<file path="src/rtl/pushbutton_in_if.sv">
`default_nettype none
// ============================================================================
// Module   : pushbutton_in_if
// Purpose  : Button-conditioner signal bundle between the processor side and
//            the pushbutton_in conditioner.
// Revision : 1.0 - initial release
// ============================================================================
interface pushbutton_in_if #(
    parameter int WIDTH = 4
);
    logic [WIDTH-1:0] buttons_raw;
    logic             rd_en;
    logic [WIDTH-1:0] data_out;
    logic [WIDTH-1:0] level;
    logic [WIDTH-1:0] press_evt;
    logic             pending;

    // Processor / board side: drives raw buttons and the read strobe.
    modport master (
        output buttons_raw,
        output rd_en,
        input  data_out,
        input  level,
        input  press_evt,
        input  pending
    );

    // Conditioner side.
    modport slave (
        input  buttons_raw,
        input  rd_en,
        output data_out,
        output level,
        output press_evt,
        output pending
    );
endinterface
`default_nettype wire

</file>
<file path="src/rtl/pushbutton_in.sv">
`default_nettype none
// ============================================================================
// Module   : pushbutton_in
// Purpose  : Synchronise, debounce and sticky-latch the 4-bit PUSHBUTTONS port
//            ahead of the processor's input bus driver.
// Revision : 1.0 - initial release
// ============================================================================
module pushbutton_in #(
    parameter int WIDTH           = 4,
    parameter int DEBOUNCE_CYCLES = 16,
    parameter bit STICKY          = 1'b1
) (
    input  wire logic       clk,
    input  wire logic       reset,
    pushbutton_in_if.slave  bus
);
    localparam int CNT_W = $clog2(DEBOUNCE_CYCLES);
    localparam logic [CNT_W-1:0] c_CNT_MAX = CNT_W'(DEBOUNCE_CYCLES - 1);
    localparam logic [CNT_W-1:0] c_CNT_ONE = CNT_W'(1);

    logic [WIDTH-1:0]            r_sync1;
    logic [WIDTH-1:0]            r_sync2;
    logic [WIDTH-1:0]            r_level;
    logic [WIDTH-1:0][CNT_W-1:0] r_cnt;
    logic [WIDTH-1:0]            r_rise;
    logic [WIDTH-1:0]            r_press_evt;
    logic [WIDTH-1:0]            r_sticky;

    logic [WIDTH-1:0]            w_level_nxt;
    logic [WIDTH-1:0][CNT_W-1:0] w_cnt_nxt;
    logic [WIDTH-1:0]            w_set;
    logic [WIDTH-1:0]            w_sticky_nxt;

    // Per-bit debounce: a level is only accepted after DEBOUNCE_CYCLES
    // consecutive mismatching samples; any match in between restarts the count.
    generate
        for (genvar i = 0; i < WIDTH; i++) begin : g_bit
            logic w_match;
            logic w_accept;

            assign w_match  = (r_sync2[i] == r_level[i]);
            assign w_accept = !w_match && (r_cnt[i] == c_CNT_MAX);

            assign w_level_nxt[i] = w_accept ? r_sync2[i] : r_level[i];
            assign w_cnt_nxt[i]   = (w_match || w_accept) ? '0
                                                          : r_cnt[i] + c_CNT_ONE;
            assign w_set[i]       = w_accept && r_sync2[i];
        end
    endgenerate

    // Set has priority over the read-clear so a press landing on a read is kept.
    assign w_sticky_nxt = w_set | (r_sticky & ~{WIDTH{bus.rd_en}});

    always_ff @(posedge clk) begin
        if (!reset) begin
            r_sync1     <= '0;
            r_sync2     <= '0;
            r_level     <= '0;
            r_cnt       <= '0;
            r_rise      <= '0;
            r_press_evt <= '0;
            r_sticky    <= '0;
        end else begin
            r_sync1     <= bus.buttons_raw;
            r_sync2     <= r_sync1;
            r_level     <= w_level_nxt;
            r_cnt       <= w_cnt_nxt;
            r_rise      <= w_set;
            r_press_evt <= r_rise;
            r_sticky    <= w_sticky_nxt;
        end
    end

    generate
        if (STICKY) begin : g_out_sticky
            assign bus.data_out = r_sticky;
        end else begin : g_out_level
            assign bus.data_out = r_level;
        end
    endgenerate

    assign bus.level     = r_level;
    assign bus.press_evt = r_press_evt;
    assign bus.pending   = |r_sticky;

endmodule
`default_nettype wire

</file>
<file path="src/flat_wrapper.sv">
// flat-port wrapper written by rule: the top's interface ports become plain ports
module pushbutton_in_flat 
#(
    parameter int WIDTH           = 4,
    parameter int DEBOUNCE_CYCLES = 16,
    parameter bit STICKY          = 1'b1
)
  (clk, reset, bus_buttons_raw, bus_rd_en, bus_data_out, bus_level, bus_press_evt, bus_pending);
  pushbutton_in_if #(.WIDTH(WIDTH)) bus_i ();
  input  wire logic clk;
  input  wire logic reset;
  input wire logic [$bits(bus_i.buttons_raw)-1:0] bus_buttons_raw;
  input wire logic [$bits(bus_i.rd_en)-1:0] bus_rd_en;
  output wire logic [$bits(bus_i.data_out)-1:0] bus_data_out;
  output wire logic [$bits(bus_i.level)-1:0] bus_level;
  output wire logic [$bits(bus_i.press_evt)-1:0] bus_press_evt;
  output wire logic [$bits(bus_i.pending)-1:0] bus_pending;
  assign bus_i.buttons_raw = bus_buttons_raw;
  assign bus_i.rd_en = bus_rd_en;
  assign bus_data_out = bus_i.data_out;
  assign bus_level = bus_i.level;
  assign bus_press_evt = bus_i.press_evt;
  assign bus_pending = bus_i.pending;
  pushbutton_in #(.WIDTH(WIDTH), .DEBOUNCE_CYCLES(DEBOUNCE_CYCLES), .STICKY(STICKY)) u_core (.clk(clk), .reset(reset), .bus(bus_i));
endmodule
</file>
<file path="config.mk">
export PLATFORM = asap7
export DESIGN_NAME = pushbutton_in_flat
export DESIGN_NICKNAME = d
export VERILOG_FILES = /design/src/rtl/pushbutton_in_if.sv /design/src/rtl/pushbutton_in.sv /design/src/flat_wrapper.sv
export SDC_FILE = /design/constraint.sdc
export NUM_CORES = 1
export LEC_CHECK = 0
export ABC_AREA = 1
export BUFFER_PORTS_ARGS = -buffer_cell BUFx4_ASAP7_75t_R
export CAP_MARGIN = 20
export CORE_MARGIN = 1.5
export CORE_UTILIZATION = 35
export CORNER = BC
export DETAILED_ROUTE_END_ITERATION = 8
export GPL_ROUTABILITY_DRIVEN = 0
export PLACE_DENSITY = 0.53
export SKIP_LAST_GASP = 1
export SLEW_MARGIN = 20
export SYNTH_ARGS = -nofsm -noshare
export SYNTH_HDL_FRONTEND = slang
export SYNTH_SLANG_ARGS = --single-unit
</file>
<file path="constraint.sdc">
# times in ps, capacitances in fF
create_clock -name clk -period 120 [get_ports clk]
set_input_delay 24 -clock clk [delete_from_list [all_inputs] [get_ports clk]]
set_output_delay 24 -clock clk [all_outputs]
set_load 0.5 [all_outputs]
</file>
==> metrics.yaml, run 1 <==
clkSlewWorstSetupHoldPaths_ps: 28
clockBufferDepth: 2
internal_power_w: 0.000660
post_route_antenna_net_violation_count: 0
tritoncts_clock_tree: "done"
cp_data_required_time_ps: 96
crit-reg2reg-launch: "u_core.bus.level[1]$_SDFFE_PN0P_"
switching_share_of_power_pct: 23.7
cell_types_with_the_highest_counts_after_synthesis: "DFFHQNx1_ASAP7_75t_R (40), NOR2x1_ASAP7_75t_R (28), INVx1_ASAP7_75t_R (26)"
die_ar_um2: 133
grt_pass1_vias: 1461
std_cell_rows: 31
top_level_ports: 20
violations: "setup timing"
reg2reg_slack_ps: -0.6
slew_viol_final: 0
synth_top_area_share_pct: 45.7
peakVddDrop_uv: 7450
global_route.overflow_total: 0
cts.htree.levels: 2
critical_path.top_delay_family: "flip-flops"
slew-limit-headroom_pct: 89.6
count_of_buffer_and_inverter_cells_on_the_critical_path: 2
synth_async_sr_flop_share_pct: 0
distinct_cell_type_count_of_the_synthesized_netlist: 19
place.detailed.instances: 265
unrepaired_setup_endpoints_after_global_routing: "yes"
worst_hold_path_type: "in2reg"
drive_gt1_share_pct: 48.7
post-route-util_pct: 46.6
critPathMaxStageDelay_ps: 40
power_frac_comb_pct: 7.0
postSynthRegisterBits: 40
numCtsBuffers: 5
critical_path_arrival_ps: 132
grtUsageTotal_pct: 3.66
syn-cell-area_um2: 25.5
slowest_cell_on_crit_path: "DFFHQNx1_ASAP7_75t_R"
syn_avg_cell_area_um2: 0.148
drt-wirelength-per-cell_um: 1.27
worst_hold_path.num_cells: 3
routed_via_density: 4.73
hpwl_um: 290
finalCritPeriodShare_pct: 130
num_vias: 1392
antenna_cells: 0
pwr_density_cell_mw_per_mm2: 26100
max_freq_mhz: 6430
synth_sequential_area_ratio_pct: 45.7
cell_with_the_most_instances_after_synthesis: "DFFHQNx1_ASAP7_75t_R"
p_clk_share_pct: 34.2
worstSkewPairLatency_ps: 39
area.growth.synth_to_final_pct: 29.8
route.final.wire_length_um: 373
final_cells: 294
timing.reg2reg.worst_path_depth: 4
core_region_area_um2: 71.0
num-nets-final: 238
switchingPower_w: 0.000205
final_setup_violation_count: 15
grt_max_degree: 13
run_status: "finished, violations left"
buffer_ports.inserted: 19
max_cap_viol_count: 0
final.setup_skew_ps: 3.77
initial_core_util_pct: 35.9
number_of_cells_produced_by_synthesis: 172
r2r-end: "u_core.r_cnt[6]$_SDFF_PP0_"
clock_root_buffer: "BUFx2_ASAP7_75t_R"
wire_length_of_the_first_global_routing_pass_um: 632
drt-pass1-iter-count: 2
timing.hold.worst_endpoint: "u_core.r_sync1[2]$_SDFF_PN0_"
hold_violations: 0
path_class: "reg2out"
syn_nets: 179
detail_route.drc_violations: 0
period_needed_ps: 156
holdCritStartpoint: "bus_buttons_raw[2]"
synthDominantAreaCellType: "DFFHQNx1_ASAP7_75t_R"
path_max_fanout: 2
dominantRegCellSynth: "DFFHQNx1_ASAP7_75t_R"
chipHeight_um: 11.5
dieWidth_um: 11.5
report.power.total_w: 0.000865
seq_power_share_pct: 58.9
ys_top_cells_by_area: "DFFHQNx1_ASAP7_75t_R (46%), NOR2x1_ASAP7_75t_R (9.6%), NOR2x2_ASAP7_75t_R (6.9%), XOR2x2_ASAP7_75t_R (5.0%), NAND2x2_ASAP7_75t_R (4.6%)"
drt_iter0_markers: 18
static-leakage-power_nw: 22.7
setup_ws_ps: -35.6
cts_sinks: 40
critPathLaunchType: "flip-flop"
path_cells: "INVx1, OR4x1, BUFx4f"
yosys_warnings: 1
critical_path.endpoint_type: "primary output"
tightest_pin_transition_ps: 33.1
-- registers in the layout (all words and copies together), names as in the netlist --
signal,cells
u_core.bus.press_evt,4
u_core.r_sync1,4
u_core.r_sync2,4
u_core.bus.level,4
u_core.r_rise,4
u_core.r_cnt,16
u_core.bus.data_out,4
-- per-layer routing --
| metal | wire length [µm] | track usage, % | share of wire [%] | up-vias |
|---|---|---|---|---|
| M2 | 156 | 7.43 | 42 | 732 |
| M1 | - | - | - | 622 |
| M4 | 21 | 1.75 | 5.6 | 7 |
| M7 | 0 | 0 | 0 | - |
| M6 | 0 | 0 | 0 | 0 |
| M3 | 189 | 7.57 | 51 | 31 |
| M5 | 6 | 1.01 | 1.6 | 0 |
-- worst register-to-register path: stages (launching register included) --
cell and delay, ps:
DFFHQNx1_ASAP7_75t_R 45, BUFx3_ASAP7_75t_R 18, XOR2x2_ASAP7_75t_R 29, NAND2x2_ASAP7_75t_R 12, NOR2x2_ASAP7_75t_R 9
-- cells by family after synthesis --
logic type,count (synthesis),synth area share (%)
AOI/OAI and AO/OA,14,6.86
xor gates and xnor gates,12,7.55
buffers and inverters,35,8.81
DFF,40,45.7
and+or+nand+nor,71,31.0
-- power by group through the flow --
stage / combinational, W / sequential (W) / clock [W]
2_1_floorplan: 0.0000467 / 0.000529 / 0
3_3_place_gp: 0.0000557 / 0.000529 / 0
3_5_place_dp: 0.0000563 / 0.000529 / 0
4_1_cts: 0.0000593 / 0.000509 / 0.000301
5_1_grt: 0.0000626 / 0.000510 / 0.000313
6_report: 0.0000602 / 0.000509 / 0.000296
-- stage by stage --
step                cell area, µm²  TNS, ps  setup WS [ps]  hold WS (ps)
floorplan                     25.5        0           4.74          26.2
global placement              30.1        0           6.40          32.8
detailed placement            30.1        0           4.18          33.3
CTS                           32.4     -174          -36.6          9.71
global route                  33.1     -232          -40.6          8.71
finish                        33.1     -155          -35.6          10.4
-- layout by cell type, fill, tap and decap left out --
| cell type | n |
|---|---|
| OAI22x1_ASAP7_75t_R | 4 |
| AND2x2_ASAP7_75t_R | 4 |
| BUFx3_ASAP7_75t_R | 29 |
| INVx2_ASAP7_75t_R | 7 |
| BUFx6f_ASAP7_75t_R | 9 |
| OR4x1_ASAP7_75t_R | 1 |
| INVx8_ASAP7_75t_R | 1 |
| DFFHQNx1_ASAP7_75t_R | 40 |
| INVx3_ASAP7_75t_R | 1 |
| BUFx4_ASAP7_75t_R | 6 |
| NOR3x1_ASAP7_75t_R | 4 |
| NAND2x1_ASAP7_75t_R | 8 |
| NOR2x1_ASAP7_75t_R | 28 |
| NOR2x2_ASAP7_75t_R | 12 |
| AOI21x1_ASAP7_75t_R | 6 |
| BUFx4f_ASAP7_75t_R | 7 |
| NAND2x2_ASAP7_75t_R | 10 |
| OAI21x1_ASAP7_75t_R | 4 |
| XOR2x2_ASAP7_75t_R | 8 |
| BUFx12_ASAP7_75t_R | 1 |
| XNOR2x2_ASAP7_75t_R | 4 |
| AND2x4_ASAP7_75t_R | 4 |
| INVx1_ASAP7_75t_R | 24 |
| BUFx2_ASAP7_75t_R | 10 |
-- cell type report --
type | count | area, µm²
multi-input combinational | 97 | 11.7
inverter | 32 | 1.60
tap | 62 | 1.81
sequential | 40 | 11.7
fill | 339 | 37.9
clock inverter | 1 | 0.0729
clock buffer | 7 | 0.671
timing repair buffer | 55 | 5.57
-- how the worst max path moves through the flow --
| stage | startpoint | to | slack (ps) | cells past startpoint |
|---|---|---|---|---|
| 6_report | u_core.bus.data_out[1]$_SDFF_PN0_ | bus_pending | -36 | 3 |
| 5_1_grt | u_core.bus.data_out[1]$_SDFF_PN0_ | bus_pending | -41 | 3 |
| 4_1_cts | u_core.bus.data_out[1]$_SDFF_PN0_ | bus_pending | -37 | 3 |
| 3_5_place_dp | u_core.r_cnt[1]$_SDFF_PP0_ | u_core.bus.level[0]$_SDFFE_PN0P_ | 4 | 4 |
| 3_3_place_gp | u_core.bus.data_out[0]$_SDFF_PN0_ | bus_pending | 6 | 3 |
| 2_1_floorplan | u_core.r_cnt[4]$_SDFF_PP0_ | u_core.bus.level[1]$_SDFFE_PN0P_ | 5 | 4 |
-- timing repair --
item,in CTS,in global routing
pin swaps,1,7
cloned,0,0
endpoints found under the hold margin,4,0
setup buffers,12,7
endpoints found under the setup margin,13,23
hold buffers,4,0
gates resized for setup,20,3
No activity file was read; power rests on OpenSTA's default activity.
==> run 2: changes to the inputs <==
--- a/config.mk
+++ b/config.mk
@@ -13,7 +13,7 @@
 export CORNER = BC
 export DETAILED_ROUTE_END_ITERATION = 8
 export GPL_ROUTABILITY_DRIVEN = 0
-export PLACE_DENSITY = 0.53
+export PLACE_DENSITY = 0.51
 export SKIP_LAST_GASP = 1
 export SLEW_MARGIN = 20
 export SYNTH_ARGS = -nofsm -noshare
==> constraint.sdc (replaced) <==
# times in ps, capacitances in fF
create_clock -name clk -period 190 [get_ports clk]
set_input_delay 38 -clock clk [delete_from_list [all_inputs] [get_ports clk]]
set_output_delay 38 -clock clk [all_outputs]
set_load 0.5 [all_outputs]
==> metrics.yaml, run 2 (same netlist as run 1, synthesis figures left out) <==
run_status: "finished, final reports clean"
global_route.overflow_total: 0  # unchanged
drt_iter0_markers: 11  # -7
max_freq_mhz: 5740
num-nets-final: 202  # -15%
slowest_cell_on_crit_path: "DFFHQNx1_ASAP7_75t_R"
tightest_pin_transition_ps: 54.4  # +21.3 ps
path_class: "reg2out"
period_needed_ps: 174
route.final.wire_length_um: 326  # -13%
finalCritPeriodShare_pct: 91.6
area.growth.synth_to_final_pct: 15.8
dieWidth_um: 11.5  # unchanged
cts-hold-fix-buffers: 0  # -4
initial_core_util_pct: 35.9  # unchanged
cts-resized-gates: 0  # -100%
clock_root_buffer: "BUFx2_ASAP7_75t_R"
max_cap_viol_count: 0  # unchanged
tritoncts_clock_tree: "done"
std_cell_rows: 31  # unchanged
clkSlewWorstSetupHoldPaths_ps: 28  # about the same
slew_viol_final: 0  # unchanged
layout_commonest_cell: "DFFHQNx1_ASAP7_75t_R"
top_level_ports: 20  # unchanged
post-route-util_pct: 41.6  # -5.0 points
critPathMaxStageDelay_ps: 40  # about the same
hold_violations: 0  # unchanged
grtUsageTotal_pct: 3.34  # -0.32 points
numCtsBuffers: 5  # unchanged
final.setup_skew_ps: 3.49  # -0.272 ps
final_setup_violation_count: 0  # -15
static-leakage-power_nw: 17.5  # -23%
drt-wirelength-per-cell_um: 1.26  # -0.41%
tns_ps: 0  # +155 ps
core_region_area_um2: 71.0  # unchanged
grt_pass1_vias: 1302  # -11%
critical_path.endpoint_type: "primary output"
grt_max_degree: 18  # +5
cp_data_required_time_ps: 152  # +56 ps
unrepaired_setup_endpoints_after_global_routing: "no"
path_max_fanout: 3  # +1
detail_route.drc_violations: 0  # unchanged
peakVddDrop_uv: 4030  # -46%
path_cells: "INVx1, OR4x1, BUFx4"
fill_cells: 341  # +0.59%
slew-limit-headroom_pct: 83.0  # -6.6 points
clockBufferDepth: 2  # unchanged
count_of_buffer_and_inverter_cells_on_the_critical_path: 2  # unchanged
drt-pass1-iter-count: 2  # unchanged
antenna_cells: 0  # unchanged
critical_path.top_delay_family: "flip-flops"
worst_hold_path_type: "in2reg"
largest-register: "u_core.r_cnt"
worstSkewPairLatency_ps: 39  # about the same
critical_path_arrival_ps: 136  # +5 ps
hpwl_um: 259  # -11%
setup_fix_buffers_added_after_clock_tree_synthesis: 0  # -12
die_ar_um2: 133  # unchanged
drive_gt1_share_pct: 37.2  # -11 points
pwr_density_cell_mw_per_mm2: 19500  # -25%
critPathLaunchType: "flip-flop"
wire_length_of_the_first_global_routing_pass_um: 581  # -8.1%
routed_via_density: 4.73  # -0.13%
post_route_antenna_net_violation_count: 0  # unchanged
cts_sinks: 40  # unchanged
cts.htree.levels: 2  # unchanged
chipHeight_um: 11.5  # unchanged
flip_flop_count_of_the_largest_register_all_copies_and_words_added: 16  # unchanged
buffer_ports.inserted: 19  # unchanged
num_vias: 1220  # -12%
final_cell_mix: "DFFHQNx1_ASAP7_75t_R (40), NOR2x1_ASAP7_75t_R (28), INVx1_ASAP7_75t_R (26)"
run 2: changes by cell type in the layout (fill, tap and decap cells not counted), moves of 5 or more:
cell | before | now
BUFx2_ASAP7_75t_R | 10 | 5
BUFx3_ASAP7_75t_R | 29 | 0
BUFx4_ASAP7_75t_R | 6 | 19
BUFx4f_ASAP7_75t_R | 7 | 1
BUFx6f_ASAP7_75t_R | 9 | 0
run 2: layer usage:
layer  global-route usage [%]  wire (µm)  vias up
M2                       6.69        137      621
M1                          -          -      550
M4                       1.93         20       16
M7                          0          0        -
M5                       1.17         11        0
M6                          0          0        0
M3                       6.55        156       33
run 2: worst reg2reg max path, stage by stage, from the launching register on:
cell,delay [ps]
DFFHQNx1_ASAP7_75t_R,52
NOR2x2_ASAP7_75t_R,20
NAND2x2_ASAP7_75t_R,20
OAI21x1_ASAP7_75t_R,13
NOR2x2_ASAP7_75t_R,9
run 2: cell type report:
type                       instances  area [µm²]  area share, %
sequential                        40        11.7           39.5
multi-input combinational         97        11.6           39.3
timing repair buffer              19        1.94           6.57
tap                               62        1.81           6.12
inverter                          32        1.57           5.33
clock buffer                       8       0.948           3.21
run 2: final timing paths:
kind                                     start                            endpoint  slack [ps]  cells after the start
max          u_core.bus.data_out[0]$_SDFF_PN0_                         bus_pending          16                      3
min                         bus_buttons_raw[0]        u_core.r_sync1[0]$_SDFF_PN0_          13                      2
max reg2reg         u_core.r_cnt[4]$_SDFF_PP0_    u_core.bus.level[1]$_SDFFE_PN0P_          68                      4
min reg2reg        u_core.r_rise[1]$_SDFF_PN0_  u_core.bus.press_evt[1]$_SDFF_PN0_          31                      1
run 2: metrics by stage:
stage	cell area, µm²	setup WS, ps	hold WS [ps]	total power, W	instances
after global routing	29.5	8.06	10.4	0.000592	258
after global placement	28.6	48.5	33.1	0.000365	250
after floorplan	25.5	74.7	32.6	0.000364	172
after detailed placement	28.6	46.6	33.0	0.000365	250
after CTS	29.5	14.5	12.3	0.000581	258
final	29.5	15.9	13.1	0.000577	258
run 2: power breakdown:
part	internal (W)	switching [W]	leakage (nW)
Sequential	0.000318	0.00000360	6.57
Clock	0.000119	0.000106	0.761
Combinational	0.0000124	0.0000177	10.2
Total	0.000450	0.000127	17.5
==> run 3: changes to the inputs <==
--- a/config.mk
+++ b/config.mk
@@ -5,9 +5,9 @@
 export SDC_FILE = /design/constraint.sdc
 export NUM_CORES = 1
 export LEC_CHECK = 0
-export ABC_AREA = 1
 export BUFFER_PORTS_ARGS = -buffer_cell BUFx4_ASAP7_75t_R
 export CAP_MARGIN = 20
+export CORE_ASPECT_RATIO = 1.5
 export CORE_MARGIN = 1.5
 export CORE_UTILIZATION = 35
 export CORNER = BC
==> metrics.yaml, run 3 <==
ys_top_cells_by_area: "DFFHQNx1_ASAP7_75t_R (55%), AND2x2_ASAP7_75t_R (8.3%), AND3x1_ASAP7_75t_R (8.3%), INVx1_ASAP7_75t_R (6.2%), XOR2x2_ASAP7_75t_R (6.1%)"
post-place-ws_ps: 53.2  # +6.61 ps
crit_path_start: "u_core.bus.data_out[2]$_SDFF_PN0_"
final.setup_skew_ps: 2.92  # -0.576 ps
switching_share_of_power_pct: 22.3  # +0.25 points
num-nets-final: 180  # -11%
global_route.overflow_total: 0  # unchanged
layout_commonest_cell: "DFFHQNx1_ASAP7_75t_R"
drive_gt1_share_pct: 36.2  # -1.0 points
syn_avg_cell_area_um2: 0.139  # -6.0%
run_status: "finished, final reports clean"
cell_with_the_most_instances_after_synthesis: "DFFHQNx1_ASAP7_75t_R"
hold_slack_ps: 14.0  # +0.922 ps
setup_fix_buffers_added_after_clock_tree_synthesis: 0  # unchanged
flip_flop_count_of_the_largest_register_all_copies_and_words_added: 16  # unchanged
power_frac_comb_pct: 4.1  # -1.1 points
switchingPower_w: 0.000112  # -12%
unrepaired_setup_endpoints_after_global_routing: "no"
post_route_antenna_net_violation_count: 0  # unchanged
number_of_cells_produced_by_synthesis: 151  # -12%
period_needed_ps: 166  # -7.80 ps
wire_length_of_the_first_global_routing_pass_um: 529  # -9.0%
grt_max_degree: 37  # +19
pwr_density_cell_mw_per_mm2: 19900  # +1.9%
holdCritStartpoint: "bus_buttons_raw[3]"
grtUsageTotal_pct: 3.54  # +0.20 points
hpwl_um: 231  # -11%
tns_ps: 0  # unchanged
finalCritPeriodShare_pct: 87.5  # -4.1 points
postSynthRegisterBits: 40  # unchanged
dominantRegCellSynth: "DFFHQNx1_ASAP7_75t_R"
internal_power_w: 0.000391  # -13%
slew_viol_final: 0  # unchanged
clkSlewWorstSetupHoldPaths_ps: 26  # -2 ps
num_vias: 1200  # -1.6%
distinct_cell_type_count_of_the_synthesized_netlist: 15  # -4
synth_sequential_area_ratio_pct: 55.4  # +9.7 points
dieWidth_um: 9.33  # -19%
drt_iter0_markers: 8  # -3
detail_route.drc_violations: 0  # unchanged
max_cap_viol_count: 0  # unchanged
max_freq_mhz: 6010  # +4.7%
syn-cell-area_um2: 21.0  # -17%
static-leakage-power_nw: 15.3  # -12%
syn_nets: 158  # -12%
buffer_ports.inserted: 19  # unchanged
top_level_ports: 20  # unchanged
routed_via_density: 4.96  # +4.9%
peakVddDrop_uv: 2680  # -34%
worst_hold_path_type: "in2reg"
seq_power_share_pct: 63.8  # +8.0 points
path_max_fanout: 2  # -1
crit-reg2reg-launch: "u_core.r_cnt[0]$_SDFF_PP0_"
slew-limit-headroom_pct: 81.0  # -2.0 points
tightest_pin_transition_ps: 60.8  # +6.36 ps
worstSkewPairLatency_ps: 38  # about the same
p_clk_share_pct: 32.1  # -6.9 points
tritoncts_clock_tree: "done"
path_class: "reg2out"
area.growth.synth_to_final_pct: 20.1
setup_ws_ps: 23.7  # +7.80 ps
clockBufferDepth: 2  # unchanged
cts.htree.levels: 2  # unchanged
die_ar_um2: 117  # -12%
core_region_area_um2: 58.0  # -18%
synth_top_area_share_pct: 55.4  # +9.7 points
drt-pass1-iter-count: 2  # unchanged
grt_pass1_vias: 1202  # -7.7%
hold_violations: 0  # unchanged
critical_path.endpoint_type: "primary output"
antenna_cells: 0  # unchanged
std_cell_rows: 34  # +9.7%
chipHeight_um: 12.5  # +8.3%
clock_root_buffer: "BUFx2_ASAP7_75t_R"
largest-register: "u_core.r_cnt"
initial_core_util_pct: 36.3  # +0.34 points
yosys_warnings: 1  # unchanged
final_cell_mix: "DFFHQNx1_ASAP7_75t_R (40), INVx1_ASAP7_75t_R (30), AND2x2_ASAP7_75t_R (20), AND3x1_ASAP7_75t_R (20), BUFx4_ASAP7_75t_R (19)"
numCtsBuffers: 5  # unchanged
drt-wirelength-per-cell_um: 1.28  # +1.1%
fill_cells: 321  # -5.9%
final_setup_violation_count: 0  # unchanged
route.final.wire_length_um: 309  # -5.2%
critPathLaunchType: "flip-flop"
critical_path_arrival_ps: 128  # -8 ps
cp_data_required_time_ps: 152  # about the same
cts-resized-gates: 0  # unchanged
cts_sinks: 40  # unchanged
cts-hold-fix-buffers: 0  # unchanged
synth_async_sr_flop_share_pct: 0  # unchanged
cell_types_with_the_highest_counts_after_synthesis: "DFFHQNx1_ASAP7_75t_R (40), INVx1_ASAP7_75t_R (30), AND2x2_ASAP7_75t_R (20), AND3x1_ASAP7_75t_R (20), XOR2x2_ASAP7_75t_R (8)"
synthDominantAreaCellType: "DFFHQNx1_ASAP7_75t_R"
[run 3: cell types whose count changed after synthesis, moves of 5 or more]
| cell | previous run | this run |
|---|---|---|
| NAND2x1_ASAP7_75t_R | 10 | 4 |
| AND2x2_ASAP7_75t_R | 4 | 20 |
| AND3x1_ASAP7_75t_R | 0 | 20 |
| INVx2_ASAP7_75t_R | 5 | 0 |
| AOI21x1_ASAP7_75t_R | 6 | 0 |
| NOR2x2_ASAP7_75t_R | 12 | 0 |
| NOR2x1_ASAP7_75t_R | 28 | 0 |
| NAND2x2_ASAP7_75t_R | 8 | 0 |
[run 3: final cells by class]
type / count / area (µm²) / share of cell area [%]
timing repair buffer: 19 / 1.94 / 7.67
tap: 68 / 1.98 / 7.85
sequential: 40 / 11.7 / 46.2
clock buffer: 8 / 0.627 / 2.48
multi-input combinational: 77 / 7.74 / 30.6
inverter: 30 / 1.31 / 5.19
[run 3: worst max-delay path: stages (launching register included)]
cell and delay [ps]:
DFFHQNx1_ASAP7_75t_R 43, AND4x1_ASAP7_75t_R 24, INVx1_ASAP7_75t_R 6, BUFx4_ASAP7_75t_R 17
[run 3: metal layers]
layer | GRT usage [%] | wire length [µm] | up-vias
M2 | 6.86 | 133 | 631
M3 | 6.85 | 138 | 42
M5 | 1.42 | 8 | 0
M1 | - | - | 520
M4 | 2.27 | 28 | 7
M7 | 0 | 0 | -
M6 | 0 | 0 | 0
[run 3: cells by family after synthesis]
| group | Yosys count | synth area share [%] |
|---|---|---|
| AOI/OAI and AO/OA | 12 | 6.65 |
| xor gates and xnor gates | 8 | 6.10 |
| buffers and inverters | 34 | 7.76 |
| DFF | 40 | 55.4 |
| and+or+nand+nor | 57 | 24.0 |
[run 3: final timing paths]
check / cells past startpoint / slack, ps / end
worst min-delay path: 2 / 14 / u_core.r_sync1[3]$_SDFF_PN0_
worst max register to register: 3 / 60 / u_core.bus.level[0]$_SDFFE_PN0P_
worst min register to register: 2 / 40 / u_core.r_sync2[0]$_SDFF_PN0_
worst max-delay path: 3 / 24 / bus_pending
[run 3: per-stage QoR]
stage          std cells  cell area (µm²)  util [%]  total power, W
2_1_floorplan        151             21.0         -        0.000351
3_3_place_gp         234             24.6      42.5        0.000354
3_5_place_dp         234             24.6      42.5        0.000355
4_1_cts              242             25.3      43.6        0.000506
5_1_grt              242             25.3      43.6        0.000516
6_report             242             25.3      43.6        0.000503
[run 3: power by group through the flow]
stage	combinational, W	clock, W	sequential, W
after floorplan	0.0000169	0	0.000334
final	0.0000207	0.000161	0.000321
after detailed placement	0.0000208	0	0.000334
after CTS	0.0000209	0.000164	0.000321
after global routing	0.0000218	0.000172	0.000322
after global placement	0.0000205	0	0.000334
